File: src/rtl/tile_query_arbiter.sv
`default_nettype none
// ============================================================================
// Module      : tile_query_arbiter
// Description : Round-robin shared tilemap/dot lookup port for the player and
//               ghost movers. One grant per cycle; a two-stage pipeline turns
//               the granted pixel coordinate into a tile index and returns
//               wall/dot/out-of-bounds flags tagged with the requester id.
// Revision    : 1.0 - initial release
// ============================================================================
module tile_query_arbiter #(
  parameter int NREQ   = 5,
  parameter int WIDTH  = 640,
  parameter int HEIGHT = 480,
  parameter int TILE   = 20,
  parameter int XW     = $clog2(WIDTH),
  parameter int YW     = $clog2(HEIGHT),
  parameter int NT     = (WIDTH / TILE) * (HEIGHT / TILE),
  parameter int IW     = $clog2(NT),
  parameter int DW     = $clog2(NREQ)
) (
  input  logic               clk,
  input  logic               reset,
  input  logic [NREQ-1:0]    i_req,
  input  logic [NREQ*XW-1:0] i_qx,
  input  logic [NREQ*YW-1:0] i_qy,
  input  logic [NT-1:0]      i_tilemap,
  input  logic [NT-1:0]      i_dots,
  output logic [NREQ-1:0]    o_gnt,
  output logic               o_rsp_valid,
  output logic [DW-1:0]      o_rsp_id,
  output logic [IW-1:0]      o_rsp_idx,
  output logic               o_rsp_wall,
  output logic               o_rsp_dot,
  output logic               o_rsp_oob
);

  localparam int c_cols = WIDTH / TILE;

  // Arbitration state and stage-B capture registers
  logic [DW-1:0]   r_ptr;
  logic [NREQ-1:0] r_gnt;
  logic            r_b_valid;
  logic [DW-1:0]   r_b_id;
  logic [XW-1:0]   r_bx;
  logic [YW-1:0]   r_by;

  // Response registers
  logic            r_rsp_valid;
  logic [DW-1:0]   r_rsp_id;
  logic [IW-1:0]   r_rsp_idx;
  logic            r_rsp_wall;
  logic            r_rsp_dot;
  logic            r_rsp_oob;

  // Combinational arbitration / index logic
  logic            w_found;
  logic [DW-1:0]   w_win;
  logic [DW-1:0]   w_ptr_nxt;
  logic            w_oob;
  logic [XW-1:0]   w_col;
  logic [YW-1:0]   w_row;
  logic [IW-1:0]   w_idx;
  logic [IW-1:0]   w_sidx;

  // Scan requests starting at the pointer, wrapping; first set bit wins
  always_comb begin
    w_found = 1'b0;
    w_win   = '0;
    for (int o = 0; o < NREQ; o++) begin
      if (!w_found && i_req[(int'(r_ptr) + o) % NREQ]) begin
        w_found = 1'b1;
        w_win   = DW'((int'(r_ptr) + o) % NREQ);
      end
    end
  end

  assign w_ptr_nxt = (w_win == DW'(NREQ - 1)) ? '0 : w_win + 1'b1;

  // Grant pulse, pointer advance and capture of the winner's coordinate
  always_ff @(posedge clk or negedge reset) begin
    if (!reset) begin
      r_ptr     <= '0;
      r_gnt     <= '0;
      r_b_valid <= 1'b0;
      r_b_id    <= '0;
      r_bx      <= '0;
      r_by      <= '0;
    end else begin
      r_b_valid <= w_found;
      if (w_found) begin
        r_gnt  <= NREQ'(1) << w_win;
        r_ptr  <= w_ptr_nxt;
        r_b_id <= w_win;
        r_bx   <= i_qx[int'(w_win)*XW +: XW];
        r_by   <= i_qy[int'(w_win)*YW +: YW];
      end else begin
        r_gnt  <= '0;
      end
    end
  end

  // Coordinate to tile index; constant divisions truncate toward zero.
  // Out-of-bounds coordinates are steered to index 0 so the lookup never
  // addresses past the end of the tile vectors.
  assign w_oob  = (int'(r_bx) >= WIDTH) || (int'(r_by) >= HEIGHT);
  assign w_col  = r_bx / XW'(TILE);
  assign w_row  = r_by / YW'(TILE);
  assign w_idx  = IW'(w_row) * IW'(c_cols) + IW'(w_col);
  assign w_sidx = w_oob ? '0 : w_idx;

  // Lookup stage: tilemap/dots sampled live; data holds when no response
  always_ff @(posedge clk or negedge reset) begin
    if (!reset) begin
      r_rsp_valid <= 1'b0;
      r_rsp_id    <= '0;
      r_rsp_idx   <= '0;
      r_rsp_wall  <= 1'b0;
      r_rsp_dot   <= 1'b0;
      r_rsp_oob   <= 1'b0;
    end else begin
      r_rsp_valid <= r_b_valid;
      if (r_b_valid) begin
        r_rsp_id   <= r_b_id;
        r_rsp_idx  <= w_sidx;
        r_rsp_wall <= w_oob | ~i_tilemap[w_sidx];
        r_rsp_dot  <= ~w_oob & i_dots[w_sidx];
        r_rsp_oob  <= w_oob;
      end
    end
  end

  assign o_gnt       = r_gnt;
  assign o_rsp_valid = r_rsp_valid;
  assign o_rsp_id    = r_rsp_id;
  assign o_rsp_idx   = r_rsp_idx;
  assign o_rsp_wall  = r_rsp_wall;
  assign o_rsp_dot   = r_rsp_dot;
  assign o_rsp_oob   = r_rsp_oob;

endmodule
`default_nettype wire
File: config.mk
export PLATFORM = ihp-sg13g2
export DESIGN_NAME = tile_query_arbiter
export DESIGN_NICKNAME = d
export VERILOG_FILES = /design/src/rtl/tile_query_arbiter.sv
export SDC_FILE = /design/constraint.sdc
export NUM_CORES = 1
export LEC_CHECK = 0
export BUFFER_PORTS_ARGS = -buffer_cell sg13g2_buf_2
export CAP_MARGIN = 20
export CELL_PAD_IN_SITES_DETAIL_PLACEMENT = 1
export CELL_PAD_IN_SITES_GLOBAL_PLACEMENT = 2
export CORE_AREA = 18 18 551 554
export DETAILED_ROUTE_END_ITERATION = 10
export DIE_AREA = 0 0 569 572
export GPL_ROUTABILITY_DRIVEN = 0
export PLACE_DENSITY_LB_ADDON = 0.2
export SLEW_MARGIN = 10
export SYNTH_ARGS = -nofsm -noshare
export SYNTH_HDL_FRONTEND = slang
export SYNTH_SLANG_ARGS = --single-unit
File: constraint.sdc
create_clock -name clk -period 5.9 [get_ports clk]
set_input_delay 0.59 -clock clk [delete_from_list [all_inputs] [get_ports clk]]
set_output_delay 0.59 -clock clk [all_outputs]
set_load 0.05 [all_outputs]
File: ihp-sg13g2_excerpts/config.mk
# Excerpt of ihp-sg13g2/config.mk
# A value set with ?= is a default, which the design's own settings replace.
export DONT_USE_CELLS += \
sg13g2_lgcp_1 \
sg13g2_sighold \
sg13g2_slgcp_1 \
sg13g2_dfrbp_2
export IO_PLACER_V ?= Metal2
export IO_PLACER_H ?= Metal3
export MIN_ROUTING_LAYER    ?= Metal2
export MAX_ROUTING_LAYER    ?= Metal5
File: ihp-sg13g2_excerpts/tech.lef
# Excerpt of ihp-sg13g2/lef/sg13g2_tech.lef
LAYER Metal2
  TYPE ROUTING ;
  DIRECTION VERTICAL ;
  PITCH 0.48 ;
  WIDTH 0.20 ;
END Metal2
LAYER Metal3
  TYPE ROUTING ;
  DIRECTION HORIZONTAL ;
  PITCH 0.42 ;
  WIDTH 0.20 ;
END Metal3
LAYER Metal4
  TYPE ROUTING ;
  DIRECTION VERTICAL ;
  PITCH 0.48 ;
  WIDTH 0.20 ;
END Metal4
LAYER Metal5
  TYPE ROUTING ;
  DIRECTION HORIZONTAL ;
  PITCH 0.42 ;
  WIDTH 0.20 ;
END Metal5
# Excerpt of ihp-sg13g2/lef/sg13g2_stdcell.lef
SITE CoreSite
  CLASS CORE ;
  SIZE 0.48 BY 3.78 ;
END CoreSite
File: ihp-sg13g2_excerpts/setRC.tcl
# Excerpt of ihp-sg13g2/setRC.tcl
# kohm/um and pF/um, for estimates until the routed wires are extracted.
set_layer_rc -layer Metal2 -resistance 2.53519E-03 -capacitance 1.69121E-04
set_layer_rc -layer Metal3 -resistance 1.54329E-03 -capacitance 1.82832E-04
set_layer_rc -layer Metal4 -resistance 6.31424E-04 -capacitance 1.66454E-04
set_layer_rc -layer Metal5 -resistance 6.84051E-04 -capacitance 8.57431E-05
set_wire_rc -signal -resistance 2.07259E-03 -capacitance 1.73072E-04
set_wire_rc -clock -resistance 2.48603E-03 -capacitance 1.44812E-04
File: ihp-sg13g2_excerpts/cells.lib
/* Parts of the Liberty data used for synthesis and timing (excerpt, values as in the source). It
   holds, for a selection of cell families, the type with the most total area after synthesis (run
   1). It also covers part of the worst setup path after synthesis (run 1). Some of that path's arcs
   have their delay table, with only the index points near the path's slews and loads. Where several
   tables fit an arc's edges, the slowest sets its delay; tables that set no delay on this path are
   left out. The other tables are samples, cut to their first index points. Everything else is left
   out. */
/* ihp-sg13g2/lib/sg13g2_stdcell_typ_1p20V_25C.lib */
library (sg13g2_stdcell_typ_1p20V_25C) {
  delay_model : table_lookup;
  capacitive_load_unit (1,pf);
  leakage_power_unit : "1pW";
  time_unit : "1ns";
  voltage_unit : "1V";
  nom_temperature : 25;
  nom_voltage : 1.2;
  operating_conditions (sg13g2_stdcell_typ_1p20V_25C) {
    process : 1;
    temperature : 25;
    voltage : 1.2;
  }
  power_lut_template (POWER_7x7ds1) {
    variable_1 : input_transition_time;
    variable_2 : total_output_net_capacitance;
  }
  lu_table_template (TIMING_DELAY_7x7ds1) {
    variable_1 : input_net_transition;
    variable_2 : total_output_net_capacitance;
  }
  cell (sg13g2_a221oi_1) {
    area : 14.5152;
    cell_leakage_power : 157.856;
    pin (Y) {
      direction : "output";
      function : "!((A1*A2)+(B1*B2)+C1)";
      timing () {
        related_pin : "B2";
        timing_sense : negative_unate;
        timing_type : combinational;
        when : "(A1 * !A2 * B1 * !C1)";
        cell_fall (TIMING_DELAY_7x7ds1) {
          index_1 ("0.0186, 0.0966");
          index_2 ("0.001, 0.0234");
          values ( \
            "0.0498867, 0.144557", \
            "0.0800068, 0.18212" \
          );
        }
      }
    }
    pin (A1) {
      direction : "input";
      capacitance : 0.00296655;
    }
    pin (A2) {
      direction : "input";
      capacitance : 0.00300247;
    }
    pin (B1) {
      direction : "input";
      capacitance : 0.00292453;
    }
    pin (B2) {
      direction : "input";
      capacitance : 0.00302059;
    }
    pin (C1) {
      direction : "input";
      capacitance : 0.0028559;
    }
  }
  cell (sg13g2_and2_1) {
    area : 9.072;
    pin (X) {
      direction : "output";
      function : "(A*B)";
      timing () {
        related_pin : "A";
        timing_sense : positive_unate;
        timing_type : combinational;
        cell_rise (TIMING_DELAY_7x7ds1) {
          index_1 ("0.0186, 0.0966");
          index_2 ("0.001, 0.0234");
          values ( \
            "0.0662975, 0.135082", \
            "0.0984872, 0.168245" \
          );
        }
      }
    }
    pin (A) {
      direction : "input";
      capacitance : 0.00254256;
    }
    pin (B) {
      direction : "input";
      capacitance : 0.00253612;
    }
  }
  cell (sg13g2_buf_16) {
    area : 45.36;
    pin (X) {
      direction : "output";
      function : "A";
      timing () {
        related_pin : "A";
        timing_sense : positive_unate;
        timing_type : combinational;
        cell_rise (TIMING_DELAY_7x7ds1) {
          index_1 ("0.0186, 0.0966");
          index_2 ("0.001, 0.3744");
          values ( \
            "0.0559696, 0.129942", \
            "0.09361, 0.168776" \
          );
        }
      }
    }
    pin (A) {
      direction : "input";
      capacitance : 0.0170499;
    }
  }
  cell (sg13g2_dfrbpq_1) {
    area : 48.9888;
    cell_leakage_power : 510.516;
    pin (Q) {
      direction : "output";
      function : "IQ";
      timing () {
        related_pin : "CLK";
        timing_sense : non_unate;
        timing_type : rising_edge;
        cell_rise (TIMING_DELAY_7x7ds1) {
          index_1 ("0.0186, 0.0966");
          index_2 ("0.001, 0.0234, 0.039");
          values ( \
            "0.156312, 0.221556, 0.264872", \
            "0.193883, 0.259702, 0.303134" \
          );
        }
      }
    }
    pin (CLK) {
      direction : "input";
      capacitance : 0.00276968;
    }
    pin (D) {
      direction : "input";
      capacitance : 0.00141962;
    }
    pin (RESET_B) {
      direction : "input";
      capacitance : 0.00508666;
    }
    ff (IQ,IQN) {
      clear : "RESET_B'";
      clocked_on : "CLK";
      next_state : "D";
    }
  }
  cell (sg13g2_mux4_1) {
    area : 38.1024;
    cell_leakage_power : 464.975;
    pin (X) {
      direction : "output";
      function : "(A0*(!S0*!S1))+(A1*(S0*!S1))+(A2*(!S0*S1))+(A3*(S0*S1))";
      internal_power () {
        related_pin : "S1";
        rise_power (POWER_7x7ds1) {
          index_1 ("0.0186, 0.0966, 0.174");
          index_2 ("0.001, 0.0234");
          values ( \
            "0.00743647, 0.00773567", \
            "0.00772987, 0.00809227", \
            "0.00800182, 0.00827592" \
          );
        }
      }
    }
    pin (A0) {
      direction : "input";
      capacitance : 0.0027824;
    }
    pin (A1) {
      direction : "input";
      capacitance : 0.00275974;
    }
    pin (A2) {
      direction : "input";
      capacitance : 0.00278105;
    }
    pin (A3) {
      direction : "input";
      capacitance : 0.00284281;
    }
    pin (S0) {
      direction : "input";
      capacitance : 0.00824878;
    }
    pin (S1) {
      direction : "input";
      capacitance : 0.00501805;
    }
  }
  cell (sg13g2_nand4_1) {
    area : 10.8864;
    pin (Y) {
      direction : "output";
      function : "!(A*B*C*D)";
      timing () {
        related_pin : "C";
        timing_sense : negative_unate;
        timing_type : combinational;
        cell_fall (TIMING_DELAY_7x7ds1) {
          index_1 ("0.0186, 0.0966, 0.174");
          index_2 ("0.001, 0.0234, 0.039");
          values ( \
            "0.0791897, 0.257114, 0.379621", \
            "0.10484, 0.287102, 0.410026", \
            "0.122763, 0.31317, 0.436788" \
          );
        }
      }
    }
    pin (A) {
      direction : "input";
      capacitance : 0.00287103;
    }
    pin (B) {
      direction : "input";
      capacitance : 0.00301034;
    }
    pin (C) {
      direction : "input";
      capacitance : 0.00302907;
    }
    pin (D) {
      direction : "input";
      capacitance : 0.00299934;
    }
  }
  cell (sg13g2_o21ai_1) {
    area : 9.072;
    cell_leakage_power : 126.64;
    pin (Y) {
      direction : "output";
      function : "!((A1+A2)*B1)";
    }
    pin (A1) {
      direction : "input";
      capacitance : 0.00337155;
    }
    pin (A2) {
      direction : "input";
      capacitance : 0.0033406;
    }
    pin (B1) {
      direction : "input";
      capacitance : 0.00320963;
    }
  }
}
# After elaboration in Yosys (flattened, before gate mapping)
# Index checks and enable logic that the tools add are counted.
# word_totals
reg_bits,48
in_bits,1638
out_inout_bits,22
wordCells,84
# op_classes
add_sub_neg,6
n_mul,2
n_div,7
order_cmp,8
eq_ne,1
shifts,3
n_mux,32
bitwise_logic,4
reduce_logical,9
# op_table
operator,count
$lt 32x5->1 const B,5
$mod 32x4->32 const B,4
$shiftx 50x8->10,1
$shiftx 45x8->9,1
$mod 4x4->32 const B,1
$bmux 1 s10,2
$mux 3,6
$mux 1,17
$bmux 1 s3,5
$lt 10x11->1 const B,1
$add 10x10->10,1
$div 10x5->10 const B,1
$ge 10x10->1 const B,1
$mux 10,1
$div 9x5->9 const B,1
$ge 9x9->1 const B,1
$add 3x2->4 const B,2
$mul 3x4->7 const B,1
$mul 3x3->6 const B,1
$mux 5,1
$shl 1x3->5 const A,1
$add 3x1->4 const B,1
$add 3x3->4 const B,1
$logic_and 1x1->1,4
7 further kinds,11

# Longest topological paths before layout
# Gate-level depths: netlist (run 1).
# depth
word_depth,19
ltp_mapped,23
mapped_depth_nobuf,14

# Least setup slack after synthesis (run 1)
# Ideal clock, no wire load.
# synth_timing
path_kind,register -> register
start,register r_bx[7]
end,register r_rsp_dot (netlist: o_rsp_dot)
setup_ps,125
arrival_time_ps,2298
required_time_ps,5775
setup_slack_ps,3478
stages_incl_launch_ff,23
n_path_buf,8
synth_period_minus_slack_ps,2422
cell_sequence,dfrbpq_1 -> buf_8 -> nand2b_2 -> and2_1 -> buf_4 -> a221oi_1 -> a221oi_1 -> buf_2 -> a21o_2 -> buf_8 -> nand4_1 -> buf_8 -> nand2_2 -> buf_8 -> buf_16 -> buf_8 -> mux2_1 -> a22oi_1 -> nand4_1 -> a221oi_1 -> a22oi_1 -> a221oi_1 -> o21ai_1
# synth_between
elab_chain_cells,6
elab_cells_between_ends,9
# synth_lines
item,line,text
start: declaration,44,logic [XW-1:0] r_bx;
start signal: assignment,94,r_bx <= i_qx[int'(w_win)*XW +: XW];
$div 10x5->10 or $ge 10x10->1 (tied branches),"106, 105",
$add 10x10->10 or $logic_or 1x1->1 (tied branches),"108, 105",
$mux 10,109,assign w_sidx = w_oob ? '0 : w_idx;
$bmux 1 s10,126,r_rsp_dot <= ~w_oob & i_dots[w_sidx];
$mux 1 (implied by the code),126,
$and 1x1->1 *,126,
end signal: assignment,126,
end: declaration,52,logic r_rsp_dot;
# Every way passes the cells marked *; elsewhere a longest branch is shown, timed or not. The select of a mux whose other input is x is not followed.
# A chain may end at the register's enable or synchronous reset.

# Worst setup path after layout (run 1)
# layout_timing
start,register r_bx[9]
end,register r_rsp_wall (netlist: o_rsp_wall)
# layout_between
elab_chain_cells,7
elab_cells_between_ends,9
# layout_lines
item,line,text
$div 10x5->10 or $ge 10x10->1 (tied branches),"106, 105",
$add 10x10->10 or $logic_or 1x1->1 (tied branches),"108, 105",
$mux 10,109,
$bmux 1 s10,125,r_rsp_wall <= w_oob | ~i_tilemap[w_sidx];
$mux 1 (implied by the code),125,
$not 1->1,125,
$or 1x1->1 *,125,
end signal: assignment,125,
end: declaration,51,logic r_rsp_wall;
# Marks and branches as above.

# The excerpt's cells in the synthesized netlist (run 1)
# synth_cell_usage
cell,count,total_area_um2
mux4_1,219,8344.4
dfrbpq_1,44,2155.5
a221oi_1,127,1843.4
o21ai_1,194,1760.0
and2_1,63,571.5
nand4_1,49,533.4
buf_16,6,272.2
types not in the excerpt (31),1719,18571.4
all cells,2421,34051.9

# Slew, load and delay along the worst setup path after synthesis (run 1)
# Ideal clock, no wire load.
# synth_launch
path_kind,register -> register
launch_clock_arrival_ns,0.0000
# synth_path_arcs
cell,arc,edge_in_out,input_slew_ns,load_pF,cell_delay_ns,out_arrival_ns
dfrbpq_1,CLK to Q,rise to rise,0.0000,0.0087,0.1698,0.1698
buf_8,A to X,rise to rise,0.0467,0.0294,0.0807,0.2504
nand2b_2,A_N to Y,rise to rise,0.0293,0.0108,0.0880,0.3384
and2_1,A to X,rise to rise,0.0402,0.0039,0.0840,0.4224
buf_4,A to X,rise to rise,0.0304,0.0118,0.0860,0.5085
a221oi_1,B2 to Y,rise to fall,0.0299,0.0029,0.0625,0.5710
a221oi_1,B1 to Y,fall to rise,0.0732,0.0027,0.1292,0.7001
buf_2,A to X,rise to rise,0.1041,0.0230,0.1301,0.8302
a21o_2,A2 to X,rise to rise,0.0601,0.0087,0.1213,0.9515
buf_8,A to X,rise to rise,0.0369,0.0170,0.0710,1.0225
nand4_1,C to Y,rise to fall,0.0229,0.0084,0.1396,1.1622
buf_8,A to X,fall to fall,0.1344,0.0242,0.1207,1.2829
nand2_2,B to Y,fall to rise,0.0290,0.0087,0.0393,1.3222
buf_8,A to X,rise to rise,0.0336,0.0435,0.0798,1.4020
buf_16,A to X,rise to rise,0.0355,0.0564,0.0751,1.4771
buf_8,A to X,rise to rise,0.0286,0.0544,0.0817,1.5588
mux2_1,S to X,rise to fall,0.0406,0.0029,0.1536,1.7124
a22oi_1,B1 to Y,fall to rise,0.0345,0.0031,0.0760,1.7884
nand4_1,C to Y,rise to fall,0.0688,0.0028,0.1101,1.8985
a221oi_1,C1 to Y,fall to rise,0.0820,0.0032,0.1004,1.9989
a22oi_1,B1 to Y,rise to fall,0.1100,0.0030,0.0772,2.0761
a221oi_1,B2 to Y,fall to rise,0.0539,0.0035,0.1425,2.2185
o21ai_1,A1 to Y,rise to fall,0.1143,0.0014,0.0791,2.2976
# synth_path_end
arrival_time_ns,2.2976
required_time_ns,5.7752
setup_slack_ns,3.4776

==> results of run 1 <==
## cell usage after synthesis, drive strengths merged (14+ instances only)
master,n,share of area [%]
buf,328,13
mux4,219,25
nand2,201,4.3
mux2,196,10
o21ai,194,5.2
nor2,172,3.8
nand3,168,4.5
a21oi,141,3.8
a221oi,127,5.4
a22oi,117,3.7
nor3,70,2.0
and2,63,1.7
inv,55,0.88
nand2b,55,1.5
a21o,53,2.0
nand4,49,1.6
nor4,45,1.4
dfrbpq,44,6.3
nor2b,22,0.59
and3,21,0.78
nand3b,19,0.71
or2,16,0.43
and4,14,0.60
## cell type report
class / count / share of cell area (%)
multi-input combinational: 1994 / 56.76
clock buffer: 9 / 0.8488
inverter: 55 / 0.6225
timing repair buffer: 2040 / 37.13
antenna: 10 / 0.1132
sequential: 44 / 4.482
clock inverter: 4 / 0.04527
## registers in the layout (all words and copies together) (netlist names), 3 cells and up
signal / flops
o_rsp_id: 3
o_gnt: 5
o_rsp_idx: 10
r_by: 7
r_b_id: 3
r_bx: 8
r_ptr: 3
## through the flow
stage | instances | util (%) | setup WS, ns | hold WS, ns
global route | 4152 | 16.94 | 0.5215 | 0.3083
floorplan | 2421 | - | 3.478 | 0.1911
detailed placement | 4133 | 16.78 | 0.8758 | 0.2935
finish | 4156 | 16.95 | 1.129 | 0.2971
CTS | 4146 | 16.93 | 0.8141 | 0.3019
global placement | 4133 | 16.78 | 0.9829 | 0.2936
## cell families after synthesis
family                 synth area share (%)
multiplexers                          34.95
AO/OA/AOI/OAI                         20.10
buffers and inverters                 13.51
XOR/XNOR                             0.3836
AND/OR/NAND/NOR                       24.73
flip-flops                            6.330
## worst min-delay path, cell delays in order, from the launching register on
cell	delay [ns]
dfrbpq_1	0.18
nor2_1	0.05
a21oi_1	0.03
## metal layers
layer | global-route usage, % | up-vias | wire length [um]
Metal2 | 27.27 | 14530 | 156900
Metal3 | 21.40 | 775 | 156200
Metal5 | 0.1118 | - | 875
Metal4 | 0.2335 | 72 | 7366
Metal1 | - | 13040 | -
## worst max-delay path by stage
stage | startpoint | end | slack (ns) | cells past startpoint
after floorplan | r_bx[7] | o_rsp_dot | 3.48 | 22
after global placement | r_bx[9] | o_rsp_wall | 0.98 | 19
after detailed placement | r_bx[9] | o_rsp_wall | 0.88 | 18
after CTS | r_bx[9] | o_rsp_wall | 0.81 | 18
after global routing | r_bx[9] | o_rsp_wall | 0.52 | 18
final | r_bx[9] | o_rsp_wall | 1.13 | 16
==> impl_metrics.tcl, run 1 <==
set metrics [dict create \
    status "finished clean" \
    cp_data_required_time_ns 5.95 \
    cp_max_fo 8 \
    track_usage_pct 12.13 \
    cts_buffers 9 \
    r2r_end "o_rsp_wall" \
    finalHoldViolCount 0 \
    yosysUniqueCellTypes 38 \
    hold_end "o_rsp_oob" \
    dieArea_sq_um 325500 \
    wl_per_cell_um 77.31 \
    cts_buffer_depth 2 \
    period_minus_slack_ns 4.771 \
    area_growth_pct 41.23 \
    syn_nets 4059 \
    drive_above_1_share_pct 40.96 \
    reg2reg_from "r_bx[9]" \
    maxCapViolCount 0 \
    dpl.hpwl_um 292500 \
    path_class "reg2reg" \
    die_h_um 572 \
    clockRootBuffer "buf_16" \
    wl_um 321300 \
    worstPathArrival_ns 4.82 \
    clkLatencyLatePin_ns 0.18 \
    crit_top_cell "buf_1" \
    fillers 22150 \
    multi_input_area_sq_um 27300 \
    register_area_sq_um 2156 \
    core_area_sq_um 283700 \
    slew_violations 0 \
    drtAntennaViolNets 0 \
    cts_resized 0 \
    fin_skew_ns 0.01031 \
    path_delay_family "simple AND/OR/NAND/NOR gates" \
    crit_chain "buf_1 > buf_1 > buf_1 > or2_1 > o21ai_1 > a221oi_1 > o21ai_1 > nand2_1 > nand2_1 > nor2_1 > a22oi_1 > and4_1 > a22oi_1 > a21oi_1 > a221oi_1 > nor3_2" \
    cts_setup_buffers 0 \
    n_tap_cell 0 \
    final_common_cell "buf_2" \
    start_kind "flop" \
    vias_per_cell 6.839 \
    netlist_instances 2421 \
    antenna_found_initial 47 \
    row_count 141 \
    die_x_um 569 \
    synth_seq_cells 44 \
    start_util_pct 12.00 \
    grt_max_degree 9 \
    hold_class "reg2reg" \
    rr_worst_depth 16 \
    min_from "o_rsp_oob" \
    ys_seq_area_share_pct 6.330 \
    max_slew_margin_pct 49.61 \
    cts_max_level 3 \
    synth_flop_cell "dfrbpq_1" \
    drt_iter0_markers 2220 \
    grt_pass1_vias 30430 \
    rsz0062_at_grt "no" \
    design_area_sq_um 48100 \
    netlist_area_sq_um 34060 \
    fmax_mhz 209.6 \
    crit_path_top_delay_cell "nor2_1" \
    synth.yosys.warnings 1 \
    worst_slew_pin_slew_ns 1.263 \
    dpl-instance-area_sq_um 47610 \
    grt-ovfl-total 0 \
    finalCritPeriodShare_pct 80.87 \
    hold_buffers 0 \
    drc 0 \
    portBuffers 1639 \
    avgSynthCellArea_sq_um 14.07 \
    grt_pass1_wl_um 392800 \
    cts_tree "done" \
    fin_nets 5782 \
    critPathMaxStageDelay_ns 0.62 \
    drv_fanout 0 \
    finalSetupViolCount 0 \
    whs_path_depth 2 \
    reg2reg_slack_ns 1.13 \
    clk_pin_slew_ns 0.03 \
    cts.sinks 44 \
    tns_ns 0 \
    io_pins 1660 \
    drt_pre_antenna_iters 5 \
    final_cell_mix "buf_2, buf_1, mux4_1" \
    cp-end-kind "flop" \
    path_buf_inv 3 \
    via_count 28420 \
]
Power of run 1 is left out: the tool's default activity adds up to more than one toggle a clock period on the data nets, which glitch-free logic cannot reach.
==> inputs of run 2 (changes only) <==
ABC_AREA = 1   (was default)
CORE_AREA = 18 18 553 556   (was 18 18 551 554)
DIE_AREA = 0 0 571 574   (was 0 0 569 572)
clock period = 4.95 ns   (was 5.9 ns; I/O delays follow)
==> run 2 against run 1 <==
Effect of this change: final cell count increased by 34%; sequential share of layout area decreased by 0.25 points; non-clock buffer count increased by 130; design area increased by 6.0%; first-iteration DRC count decreased by 28%; wire length decreased by 13%; maximum frequency increased by 8.1%.
==> impl_metrics.tcl, run 2 <==
set metrics [dict create \
    drc 0 \
    wl_um 278700 \
    row_count 142 \
    synth.most_common_cell "nand2_1" \
    cp_data_required_time_ns 4.99 \
    drt_pre_antenna_iters 5 \
    critPathMaxStageDelay_ns 0.30 \
    finalCritPeriodShare_pct 89.19 \
    cts_tree "done" \
    finalSetupViolCount 0 \
    clkLatencyLatePin_ns 0.16 \
    worstPathArrival_ns 4.46 \
    die_x_um 571 \
    dieArea_sq_um 327800 \
    wl_per_cell_um 49.86 \
    crit_path_top_delay_cell "nand3_1" \
    clk_pin_slew_ns 0.02 \
    avgSynthCellArea_sq_um 9.785 \
    worst_slew_pin_slew_ns 0.6776 \
    synth.yosys.warnings 1 \
    path_class "reg2reg" \
    cts_max_level 3 \
    start_util_pct 12.83 \
    start_kind "flop" \
    synthTopCellsByCount "nand2_1, nand3_1, a21oi_1" \
    n_tap_cell 0 \
    dpl.hpwl_um 254000 \
    max_slew_margin_pct 72.98 \
    n_antenna_cell 0 \
    synth_seq_cells 44 \
    hold_class "reg2reg" \
    finalHoldViolCount 0 \
    reg2reg_from "r_bx[7]" \
    status "finished clean" \
    tns_ns 0 \
    clockRootBuffer "buf_16" \
    rr_worst_depth 33 \
    crit_top_cell "nand2_2" \
    reg2reg_slack_ns 0.54 \
    final_cell_mix "buf_2, nand2_1, nand3_1" \
    syn_nets 5401 \
    synthTopCellsByArea "nand3_1, nand2_1, a21oi_1" \
    synth_flop_cell "dfrbpq_1" \
    yosysUniqueCellTypes 30 \
    grt_pass1_wl_um 357500 \
    netlist_area_sq_um 36820 \
    grt-ovfl-total 0 \
    grt_use_metal3_pct 18.67 \
    cp_max_fo 8 \
    ys_seq_area_share_pct 5.855 \
    via_count 32560 \
    antenna_found_initial 5 \
    vias_per_cell 5.826 \
    area_growth_pct 38.41 \
    cts_setup_buffers 0 \
    cts_resized 0 \
    grtUsagemetal2_pct 23.28 \
    rsz0062_at_grt "no" \
    cts_buffers 9 \
    startpoint "r_bx[7]" \
    period_minus_slack_ns 4.415 \
    drv_fanout 0 \
    design_area_sq_um 50960 \
    die_h_um 574 \
    slew_violations 0 \
    synth_top_area_cell "nand3_1" \
    grt.busiest_layer "Metal2" \
    synth_top_area_share_pct 17.47 \
    portBuffers 1639 \
    grt_max_degree 9 \
    drt_iter0_markers 1596 \
    io_pins 1660 \
    netlist_instances 3763 \
    cp-end-kind "flop" \
    drive_above_1_share_pct 30.94 \
    final_common_cell "buf_2" \
    fin_nets 7225 \
    core_area_sq_um 287000 \
    dpl-instance-area_sq_um 50530 \
    fmax_mhz 226.5 \
    maxCapViolCount 0 \
    track_usage_pct 10.41 \
    r2r_end "o_rsp_dot" \
    largest_reg_flops 10 \
    hold_buffers 0 \
    fin_skew_ns 0.004557 \
    cts_buffer_depth 2 \
    cts.sinks 44 \
    metal4_usage_pct 0.04654 \
    grt_pass1_vias 35790 \
    drtAntennaViolNets 0 \
    cp-endpoint "o_rsp_dot" \
]
==> run 2: worst min path at each step <==
| stage | startpoint | end | slack [ns] | depth (start not counted) |
|---|---|---|---|---|
| floorplan | r_b_valid | o_rsp_valid | 0.19 | 0 |
| global placement | o_rsp_idx[3] | o_rsp_idx[3] | 0.28 | 2 |
| detailed placement | o_rsp_idx[3] | o_rsp_idx[3] | 0.28 | 2 |
| CTS | o_rsp_idx[3] | o_rsp_idx[3] | 0.29 | 2 |
| global route | o_rsp_idx[6] | o_rsp_idx[6] | 0.31 | 2 |
| finish | o_rsp_idx[1] | o_rsp_idx[1] | 0.29 | 2 |
==> run 2: logic make-up (layout without fill, tap and decap cells) <==
logic type / count (synthesis) / count (layout) / share of synthesized area [%]
compound gates: 897 / 897 / 22.59
mux: 87 / 87 / 4.287
simple gates: 2283 / 2283 / 51.59
buf+inv: 451 / 2277 / 15.65
flops: 44 / 44 / 5.855
xor+xnor: 1 / 1 / 0.03942
==> run 2: through the flow <==
stage / hold WS, ns / instances / util [%] / worst slack (ns)
2_1_floorplan: 0.1911 / 3763 / - / 2.228
6_report: 0.2912 / 5589 / 17.76 / 0.5352
4_1_cts: 0.2932 / 5589 / 17.75 / 0.3636
5_1_grt: 0.3052 / 5589 / 17.76 / 0.01116
3_5_place_dp: 0.2847 / 5576 / 17.61 / 0.3719
3_3_place_gp: 0.2806 / 5576 / 17.61 / 0.4686
==> run 2: final cells by class <==
| class | instances | area (sq um) |
|---|---|---|
| Fill cell | 23410 | 236100 |
| Multi-Input combinational cell | 3268 | 28900 |
| Timing Repair Buffer | 2170 | 18940 |
| Sequential cell | 44 | 2156 |
| Inverter | 94 | 533.4 |
| Clock buffer | 9 | 408.2 |
| Clock inverter | 4 | 21.77 |
==> run 2: routing by layer <==
| metal | vias up | wire length, um |
|---|---|---|
| Metal1 | 16370 | - |
| Metal2 | 15780 | 137300 |
| Metal3 | 407 | 137300 |
| Metal4 | 4 | 3993 |
| Metal5 | - | 25 |
==> run 2: worst max-delay path, delay by kind of cell (launching register included) <==
family / cells / cell delay [ns]
simple gates: 22 / 2.28
buf+inv: 8 / 1.48
compound gates: 3 / 0.30
flops: 1 / 0.22
Power of run 2 is left out for the same reason.
==> inputs of run 3 (changes only) <==
CORE_AREA = 20 20 540 543   (was 18 18 553 556)
DIE_AREA = 0 0 560 563   (was 0 0 571 574)
PLACE_DENSITY = 0.62   (was default)
PLACE_DENSITY_LB_ADDON = default   (was 0.2)
TNS_END_PERCENT = 10   (was default)
==> run 3 against run 2 <==
Effect of this change: maximum frequency grew 3.2%; setup slack gained 0.14 ns; first-iteration DRC count grew 9.4%; wire length shrank 2.7%; hold slack lost 0.00064 ns; non-clock buffer count grew 8; utilization grew 1.2 points; critical path depth shrank 2; via count grew 0.73%; sequential share of layout area is essentially flat; clock-buffer cell count is the same; largest cell class unchanged.
==> impl_metrics.tcl, run 3 (synthesis gave the netlist of run 2 again) <==
set metrics [dict create \
    path_class "reg2reg" \
    cts_tree "done" \
    wl_per_cell_um 48.44 \
    critPathMaxStageDelay_ns 0.43 \
    largest_reg_flops 10 \
    grt_max_degree 9 \
    cts_setup_buffers 0 \
    cp-end-kind "flop" \
    drtAntennaViolNets 0 \
    start_util_pct 13.68 \
    crit_top_cell "nand2_2" \
    grt_use_metal3_pct 18.74 \
    maxCapViolCount 0 \
    hold_buffers 0 \
    fin_skew_ns 0.003464 \
    area_growth_pct 38.75 \
    final_cell_mix "buf_2, nand2_1, nand3_1" \
    wl_um 271300 \
    final_common_cell "buf_2" \
    grt-ovfl-total 0 \
    clkLatencyLatePin_ns 0.16 \
    antenna_found_initial 19 \
    cts_buffer_depth 2 \
    clk_pin_slew_ns 0.02 \
    wl_metal4_um 5561 \
    metal3WireLength_um 133200 \
    portBuffers 1639 \
    cts_resized 0 \
    drt_iter0_markers 1746 \
    slew_violations 0 \
    grt_pass1_wl_um 347200 \
    cts_max_level 3 \
    drc 0 \
    dieArea_sq_um 315300 \
    cts.sinks 44 \
    cp_data_required_time_ns 4.99 \
    drv_fanout 0 \
    period_minus_slack_ns 4.277 \
    via_count 32800 \
    track_usage_pct 10.49 \
    cts_buffers 9 \
    io_pins 1660 \
    tns_ns 0 \
    fillers 22010 \
    die_h_um 563 \
    worst_slew_pin_slew_ns 0.6892 \
    fin_nets 7233 \
    vias_per_cell 5.857 \
    clockRootBuffer "buf_16" \
    die_x_um 560 \
    row_count 137 \
    start_kind "flop" \
    grt.busiest_layer "Metal2" \
    drive_above_1_share_pct 30.87 \
    rsz0062_at_grt "no" \
    worstPathArrival_ns 4.32 \
    fmax_mhz 233.8 \
    dpl.hpwl_um 248300 \
    metal4_usage_pct 0.2795 \
    status "finished clean" \
    n_tap_cell 0 \
    path_buf_inv 5 \
    core_area_sq_um 269200 \
    path_delay_family "simple AND/OR/NAND/NOR gates" \
    finalSetupViolCount 0 \
    finalHoldViolCount 0 \
    crit_path_top_delay_cell "inv_1" \
    cp_max_fo 7 \
    wl_metal2_um 132200 \
    finalCritPeriodShare_pct 86.41 \
    hold_class "reg2reg" \
    max_slew_margin_pct 72.51 \
    drt_pre_antenna_iters 4 \
    grtUsagemetal2_pct 23.27 \
    grt_pass1_vias 35040 \
]
-- run 3: metrics by stage --
step | instance area [sq um] | std cells | utilization, % | setup WS [ns] | hold slack (ns)
2_1_floorplan | 36820 | 3763 | - | 2.228 | 0.1911
3_3_place_gp | 50640 | 5584 | 18.81 | 0.6486 | 0.2801
3_5_place_dp | 50640 | 5584 | 18.81 | 0.5546 | 0.2821
4_1_cts | 51070 | 5597 | 18.97 | 0.5505 | 0.2900
5_1_grt | 51080 | 5599 | 18.97 | 0.1791 | 0.2998
6_report | 51090 | 5600 | 18.98 | 0.6729 | 0.2906
-- run 3: per-layer routing --
layer / share of wire, % / vias up
Metal1: - / 16390
Metal2: 49 / 15820
Metal3: 49 / 560
Metal4: 2.0 / 31
Metal5: 0.10 / -
-- run 3: area by class of cell --
class | count | area (sq um) | share of cell area (%)
Clock inverter | 4 | 21.77 | 0.04262
Sequential cell | 44 | 2156 | 4.219
Timing Repair Buffer | 2178 | 19050 | 37.29
Antenna cell | 3 | 16.33 | 0.03196
Multi-Input combinational cell | 3268 | 28900 | 56.58
Clock buffer | 9 | 408.2 | 0.7991
Inverter | 94 | 531.6 | 1.041
-- run 3: final timing paths --
path	from	slack, ns	cells past startpoint	end
setup / recovery	r_bx[7]	0.67	31	o_rsp_wall
hold / removal	o_rsp_idx[1]	0.29	2	o_rsp_idx[1]
setup reg to reg	r_bx[7]	0.67	31	o_rsp_wall
hold reg to reg	o_rsp_idx[1]	0.29	2	o_rsp_idx[1]
max in group asynchronous	reset	3.61	4	o_gnt[4]
min in group asynchronous	reset	0.53	1	o_gnt[2]
-- run 3: worst min-delay path, delay by kind of cell, from the launching register on --
family / cells / cell delay (ns)
AO/OA/AOI/OAI: 1 / 0.04
flip-flops: 1 / 0.17
AND/OR/NAND/NOR: 1 / 0.04
Power of run 3 is left out for the same reason.
